### src/rtl/blade_fader.sv
// Per-LED PWM fade stage: pattern strobes load full brightness, a slow tick decays it geometrically.
// Optional BLADE_FADER_GAMMA_EN adds a registered square-law duty correction stage.
module blade_fader #(
  parameter int unsigned N_LEDS      = 6,
  parameter int unsigned PWM_BITS    = 8,
  parameter int unsigned DECAY_DIV   = 250000,
  parameter int unsigned DECAY_SHIFT = 2
) (
  input  logic              clk,
  input  logic              rst,
  input  logic [N_LEDS-1:0] pattern_in,
  input  logic              pattern_valid,
  output logic [N_LEDS-1:0] blade_leds,
  output logic              frame_tick
);

  localparam int unsigned PS_W = (DECAY_DIV > 1) ? $clog2(DECAY_DIV) : 1;
  localparam logic [PWM_BITS-1:0] LVL_MAX = '1;
  localparam logic [PS_W-1:0]     PS_LAST = PS_W'(DECAY_DIV - 1);

  logic [PWM_BITS-1:0] pwm_cnt;
  logic [PS_W-1:0]     prescaler;
  logic                decay_tick;
  logic [PWM_BITS-1:0] level     [N_LEDS];
  logic [PWM_BITS-1:0] level_nxt [N_LEDS];
  logic [PWM_BITS-1:0] step      [N_LEDS];
  logic [PWM_BITS-1:0] duty      [N_LEDS];

  assign decay_tick = (prescaler == PS_LAST);

  always_ff @(posedge clk) begin
    if (rst) begin
      pwm_cnt    <= '0;
      prescaler  <= '0;
      frame_tick <= 1'b0;
    end else begin
      pwm_cnt    <= pwm_cnt + 1'b1;
      prescaler  <= decay_tick ? '0 : prescaler + 1'b1;
      frame_tick <= (pwm_cnt == LVL_MAX);
    end
  end

  // Step is at least 1 and never exceeds a nonzero level, so decay cannot wrap.
  always_comb begin
    for (int unsigned i = 0; i < N_LEDS; i++) begin
      step[i] = level[i] >> DECAY_SHIFT;
      if (step[i] == '0) step[i] = PWM_BITS'(1);
      level_nxt[i] = level[i];
      if (pattern_valid && pattern_in[i])
        level_nxt[i] = LVL_MAX;
      else if (decay_tick && (level[i] != '0))
        level_nxt[i] = level[i] - step[i];
    end
  end

  always_ff @(posedge clk) begin
    for (int unsigned i = 0; i < N_LEDS; i++) begin
      if (rst) level[i] <= '0;
      else     level[i] <= level_nxt[i];
    end
  end

`ifdef BLADE_FADER_GAMMA_EN
  always_ff @(posedge clk) begin
    for (int unsigned i = 0; i < N_LEDS; i++) begin
      if (rst) duty[i] <= '0;
      else     duty[i] <= PWM_BITS'(({{PWM_BITS{1'b0}}, level[i]} *
                                     {{PWM_BITS{1'b0}}, level[i]}) >> PWM_BITS);
    end
  end
`else
  always_comb begin
    for (int unsigned i = 0; i < N_LEDS; i++) duty[i] = level[i];
  end
`endif

  always_ff @(posedge clk) begin
    for (int unsigned i = 0; i < N_LEDS; i++) begin
      if (rst) blade_leds[i] <= 1'b0;
      else     blade_leds[i] <= (duty[i] > pwm_cnt);
    end
  end

endmodule

### config.mk
export PLATFORM = ihp-sg13g2
export DESIGN_NAME = blade_fader
export DESIGN_NICKNAME = d
export VERILOG_FILES = /design/src/rtl/blade_fader.sv
export SDC_FILE = /design/constraint.sdc
export NUM_CORES = 1
export LEC_CHECK = 0
export BUFFER_PORTS_ARGS = -buffer_cell sg13g2_buf_2
export CELL_PAD_IN_SITES_DETAIL_PLACEMENT = 0
export CELL_PAD_IN_SITES_GLOBAL_PLACEMENT = 1
export CORE_AREA = 18 18 242 245
export DETAILED_ROUTE_END_ITERATION = 8
export DIE_AREA = 0 0 260 263
export HOLD_SLACK_MARGIN = 0.08
export PLACE_DENSITY_LB_ADDON = 0.2
export SLEW_MARGIN = 10
export SYNTH_ARGS = -nofsm -noshare
export SYNTH_HDL_FRONTEND = slang
export SYNTH_SLANG_ARGS = --single-unit
### constraint.sdc
create_clock -name clk -period 2.2 [get_ports clk]
set_clock_uncertainty 0.2 [all_clocks]
set_input_delay 0.22 -clock clk [delete_from_list [all_inputs] [get_ports clk]]
set_output_delay 0.22 -clock clk [all_outputs]
set_load 0.02 [all_outputs]
==> results.txt, run 1 <==
Slew HR -> 84.6%
Final ANT Viol Nets -> 0
routability cong. -> 0.444
Worst Setup End Kind -> register
hold crit path type -> register to register
total track usage -> 5.40%
final period utilization -> 89.1%
Avg Cell Area, Syn -> 13.0 sq um
FP Rows -> 59
Via density -> 6.17
Die Wd -> 260 microns
slowest library cell on the worst path -> a221oi_1
post-layout min period -> 1.96 ns
Remaining DRCs -> 0
Worst-Margin Slew -> 0.386 ns
Nets -> 1079
Pwr Total -> 0.00460 W
warnings from Yosys -> 1
Initial Util -> 24.8%
CTS root buf -> buf_8
CP Cell Sequence -> buf_2 > inv_2 > a221oi_1 > a221oi_1 > nor3_2 > nor2b_2 > and4_1 > nor4_2
PortBufs -> 15
max-slew violations -> 0
routed wl Metal3 -> 12600 microns
global-route wire length before repair -> 43700 microns
ys flop type -> dfrbpq_1
Fin Setup TNS -> 0 ns
die area -> 68400 sq um
tap cells -> 0
Worst Hold Depth -> 1
violated checks -> max-fanout violations
RR Startpoint -> level[1][13]
cells after synthesis -> 953
CTS Buf Count -> 17
Post-Layout Cell Count -> 1083
endpoints failing hold -> 0
GR Overflow Total -> 0
largest net degree at the start of global routing -> 17
Power Density -> 331 nW/um^2
Worst Setup Start Kind -> register
flop-to-flop setup slack -> 0.24 ns
critical path class -> register to register
Peak Freq -> 0.510 GHz
total clock sinks -> 81
most frequent CP cell -> a221oi_1
io pins -> 16
sequential area share after synthesis -> 32.1%
Worst R2R Path Depth -> 8
CP max stage delay -> 0.29 ns
pins over their fanout limit -> 1
Distinct cells, synth -> 37
Clock Path Buffers -> 2
WL Metal4 -> 513 microns
wire length per cell -> 25.1 microns
ANT cells -> 0
Worst-Skew Late Latency -> 0.31 ns
RSZ-0062 raised after global routing -> false
max cap viols -> 0
hold_sp -> prescaler[0]
Metal2 wire length -> 14100 microns
Area Overhead vs Synth -> 12.1%
HPWL Detailed -> 20900 microns
static leakage -> 2290 nW
First DRT Iteration DRCs -> 328
Clk pin slew, worst setup/hold paths -> 0.03 ns
CP Max Fanout -> 8
DP Cell Count -> 1042
Die Height -> 263 microns
CTS tree -> done
IR drop worst, VDD -> 5.26 mV
drt first pass iters -> 4
vias -> 6678
CTS H-tree lvls -> 4
area of the mapped netlist -> 12400 sq um
FF-to-FF End -> level[1][11]
layout cell share with drive strength beyond 1 -> 5.36%
critical path data required time -> 2.16 ns
#FFs+latches synth -> 81
vias in the first global route -> 6835
status -> complete, but fails checks
# Post-CTS Setup Buffers -> 0
final WL -> 27200 microns
CP arrival -> 1.92 ns
initial antenna violation count -> 0
final setup vio count -> 0
worst hold path endpoint -> prescaler[0]
core area -> 49900 sq um
-- critical path: cells and delay by family, from the launching register on --
family                 cells  cell delay [ns]
AOI/OAI and AO/OA          2             0.56
and+or+nand+nor            4             0.53
DFF                        1             0.28
buffers and inverters      2             0.26
-- report_power, final --
group	internal [W]	total (W)	switching (W)
Combinational	0.000313	0.000752	0.000439
Clock	0.00111	0.00167	0.000560
Sequential	0.00210	0.00217	0.0000769
Total	0.00352	0.00460	0.00108
-- kinds of logic (layout without fill, tap and decap cells) --
| family | Yosys count | after routing | share of synthesized area (%) |
|---|---|---|---|
| buf+inv | 155 | 205 | 9.71 |
| flops | 81 | 81 | 32.1 |
| mux | 1 | 1 | 0.147 |
| simple gates | 406 | 406 | 29.9 |
| compound gates | 236 | 236 | 19.5 |
| xor+xnor | 73 | 73 | 8.57 |
| other cells | 1 | 81 | 0.0587 |
-- final cells by class --
cell class | instances | area [sq um]
clock inverter | 15 | 81.6
tie | 81 | 588
fill | 3487 | 36000
sequential | 81 | 3970
timing repair buffer | 115 | 967
inverter | 58 | 321
multi-input combinational | 716 | 7190
clock buffer | 17 | 749
-- worst max-delay path by stage --
stage,to,slack (ns),from,depth (start not counted)
global placement,level[1][5],0.28,prescaler[0],8
CTS,level[1][5],0.21,prescaler[0],8
floorplan,level[1][11],0.66,level[1][15],9
finish,level[1][11],0.24,level[1][13],8
detailed placement,level[1][5],0.24,prescaler[0],8
global route,level[1][5],0.05,prescaler[0],8
-- cells in the mapped netlist (all sizes together), types with 20 or more instances --
library cell	n	area share [%]
nand2b	35	2.6
nand3	34	2.5
a21oi	100	7.3
inv	58	2.6
a221oi	39	4.6
nor2b	35	2.6
buf	97	7.1
nor3	34	2.6
dfrbpq	81	32
nor4	32	3.4
o21ai	69	5.1
xnor2	55	6.5
a22oi	20	1.8
nand2	79	4.7
nor2	80	4.7
-- metal layers --
| layer | track usage (%) | part of all wire, % | vias to the layer above |
|---|---|---|---|
| Metal1 | - | - | 3518 |
| Metal2 | 13.0 | 52 | 3070 |
| Metal3 | 9.05 | 46 | 90 |
| Metal4 | 0 | 1.9 | 0 |
| Metal5 | 0 | 0 | - |
-- sequential cells by signal, indices dropped and copies added (netlist names) --
signal,count
level,48
pwm_cnt,8
frame_tick,1
blade_leds,6
prescaler,18
-- layout by cell type, fill, tap and decap left out, types with 34 or more instances in the layout --
cell / synthesis / routed
o21ai_1: 69 / 69
a21oi_1: 100 / 100
dfrbpq_1: 81 / 81
inv_1: 55 / 70
nand3_1: 34 / 34
nand2_1: 78 / 78
buf_1: 55 / 81
tiehi: 1 / 81
nor2_1: 79 / 79
xnor2_1: 55 / 55
a221oi_1: 39 / 39
nand2b_1: 35 / 35
-- per-stage QoR --
stage          hold slack (ns)  util [%]  setup WS, ns  area, sq um
6_report                 0.126      27.8         0.240        13900
3_3_place_gp             0.105      25.8         0.281        12900
3_5_place_dp             0.119      25.8         0.244        12900
5_1_grt                  0.159      27.8        0.0507        13900
2_1_floorplan           0.0833         -         0.662        12900
4_1_cts                  0.126      27.8         0.206        13900
-- timing repair --
action / CTS / global route
gates resized for setup: 0 / 1
hold buffers: 9 / 0
setup endpoints to repair: 0 / 3
hold endpoints to repair: 41 / 0
No activity file was read; power rests on OpenSTA's default activity.
==> run 2: changes to the inputs <==
--- a/config.mk
+++ b/config.mk
@@ -8,9 +8,9 @@
 export BUFFER_PORTS_ARGS = -buffer_cell sg13g2_buf_2
 export CELL_PAD_IN_SITES_DETAIL_PLACEMENT = 0
 export CELL_PAD_IN_SITES_GLOBAL_PLACEMENT = 1
-export CORE_AREA = 18 18 242 245
+export CORE_AREA = 18 18 177 180
 export DETAILED_ROUTE_END_ITERATION = 8
-export DIE_AREA = 0 0 260 263
+export DIE_AREA = 0 0 195 198
 export HOLD_SLACK_MARGIN = 0.08
 export PLACE_DENSITY_LB_ADDON = 0.2
 export SLEW_MARGIN = 10
==> run 2 against run 1 <==
The run still ends with max-fanout violations unresolved; critical path type unchanged; critical path depth shrank 1; flip-flop and latch count unchanged; first-iteration DRC count up 11%; register-to-register slack barely moved.
==> results.txt, run 2 (synthesis gave the netlist of run 1 again) <==
io pins -> 16
critical path class -> register to register
HPWL Detailed -> 17700 microns
max-slew violations -> 0
CP Max Fanout -> 8
total track usage -> 8.27%
Peak Freq -> 0.510 GHz
Worst Setup Start Kind -> register
core area -> 25100 sq um
endpoints failing hold -> 0
die area -> 38600 sq um
Fin Setup TNS -> 0 ns
Clk pin slew, worst setup/hold paths -> 0.03 ns
Worst Setup End Kind -> register
Nets -> 1075
Via density -> 6.21
ANT cells -> 0
pre-CTS setup slack -> 0.317 ns
final setup vio count -> 0
max reg flops -> 48
CTS H-tree lvls -> 4
CTS tree -> done
largest net degree at the start of global routing -> 17
CP Cell Sequence -> nand4_1 > nor4_1 > and4_2 > buf_1 > a221oi_1 > dlygate4sd3_1 > nor4_1
pins over their fanout limit -> 1
tap cells -> 0
total clock sinks -> 81
wire length per cell -> 21.8 microns
CTS root buf -> buf_8
status -> complete, but fails checks
RSZ-0062 raised after global routing -> false
FP Rows -> 42
drt first pass iters -> 5
worst setup margin -> 0.239 ns
fillers -> 1511
fin area -> 13800 sq um
post-placement cell area -> 12800 sq um
post-layout util -> 55.0%
layout cell share with drive strength beyond 1 -> 4.73%
IR drop worst, VDD -> 10.8 mV
final WL -> 23500 microns
CP arrival -> 1.91 ns
First DRT Iteration DRCs -> 363
Slew HR -> 83.3%
static leakage -> 753 nW
most frequent CP cell -> nor4_1
Worst-Margin Slew -> 0.419 ns
violated checks -> max-fanout violations
Clock Path Buffers -> 2
vias -> 6697
hold crit path type -> register to register
Die Wd -> 195 microns
vias in the first global route -> 6606
largest registers -> level (48), prescaler (18), pwm_cnt (8)
critical path data required time -> 2.15 ns
Area Overhead vs Synth -> 11.8%
initial antenna violation count -> 0
GR Overflow Total -> 0
Remaining DRCs -> 0
CTS Buf Count -> 17
post-layout min period -> 1.96 ns
slowest library cell on the worst path -> dlygate4sd3_1
Power Density -> 329 nW/um^2
Biggest register -> level
Worst-Skew Late Latency -> 0.30 ns
Die Height -> 198 microns
Final ANT Viol Nets -> 0
max cap viols -> 0
# Post-CTS Setup Buffers -> 0
PortBufs -> 15
global-route wire length before repair -> 38900 microns
Initial Util -> 49.2%
final period utilization -> 89.1%
most frequent cells in the layout -> a21oi_1, buf_1, dfrbpq_1, tiehi, nor2_1
routability cong. -> 0.451
CP max stage delay -> 0.40 ns
commonest non-fill, non-tap cell in the layout -> a21oi_1
run 2: cell types whose count changed in the layout (fill, tap and decap cells not counted):
cell	delta
buf_2	-7
buf_1	+3
run 2: where the power goes:
group / internal (W) / switching [W] / total (W)
combinational: 0.000311 / 0.000432 / 0.000743
clock: 0.00111 / 0.000529 / 0.00164
sequential: 0.00210 / 0.0000705 / 0.00217
run 2: path summary, 6_finish.rpt:
| path | startpoint | to | slack (ns) | cells past startpoint |
|---|---|---|---|---|
| worst max register to register | prescaler[0] | level[1][5] | 0.24 | 7 |
| worst min-delay path | prescaler[0] | prescaler[0] | 0.12 | 1 |
| worst min register to register | prescaler[0] | prescaler[0] | 0.12 | 1 |
| worst max-delay path | prescaler[0] | level[1][5] | 0.24 | 7 |
run 2: final cells by class:
class | instances | area, sq um | share of cell area, %
flip-flops and latches | 81 | 3970 | 28.7
clock inverters | 15 | 81.6 | 0.590
tie cells | 81 | 588 | 4.25
repair buffers | 111 | 925 | 6.69
multi-input cells | 716 | 7190 | 52.0
inverters | 58 | 321 | 2.32
clock buffers | 17 | 749 | 5.42
run 2: layer usage:
metal	GRT usage, %	wire length, microns	up-vias
Metal5	0	19	-
Metal4	0	613	2
Metal1	-	-	3509
Metal2	21.1	12500	3041
Metal3	13.0	10400	145
run 2: worst max-delay path: cells and delay by family, from the launching register on:
family | cells | cell delay (ns)
AO/OA/AOI/OAI | 1 | 0.08
AND/OR/NAND/NOR | 4 | 0.75
flip-flops | 1 | 0.23
buffers and inverters | 2 | 0.56
run 2: through the flow:
| step | hold WS, ns | total power, W | std cells |
|---|---|---|---|
| floorplan | 0.0833 | 0.00277 | 1033 |
| global placement | 0.0992 | 0.00291 | 1038 |
| detailed placement | 0.108 | 0.00291 | 1038 |
| CTS | 0.116 | 0.00457 | 1079 |
| global route | 0.146 | 0.00474 | 1079 |
| finish | 0.117 | 0.00455 | 1079 |
run 2: repair_timing:
item                                    4_1_cts  5_1_grt
hold endpoints to repair                     33        0
endpoints found under the setup margin        0        1
gates resized for setup                       0        1
hold buffers                                  9        0
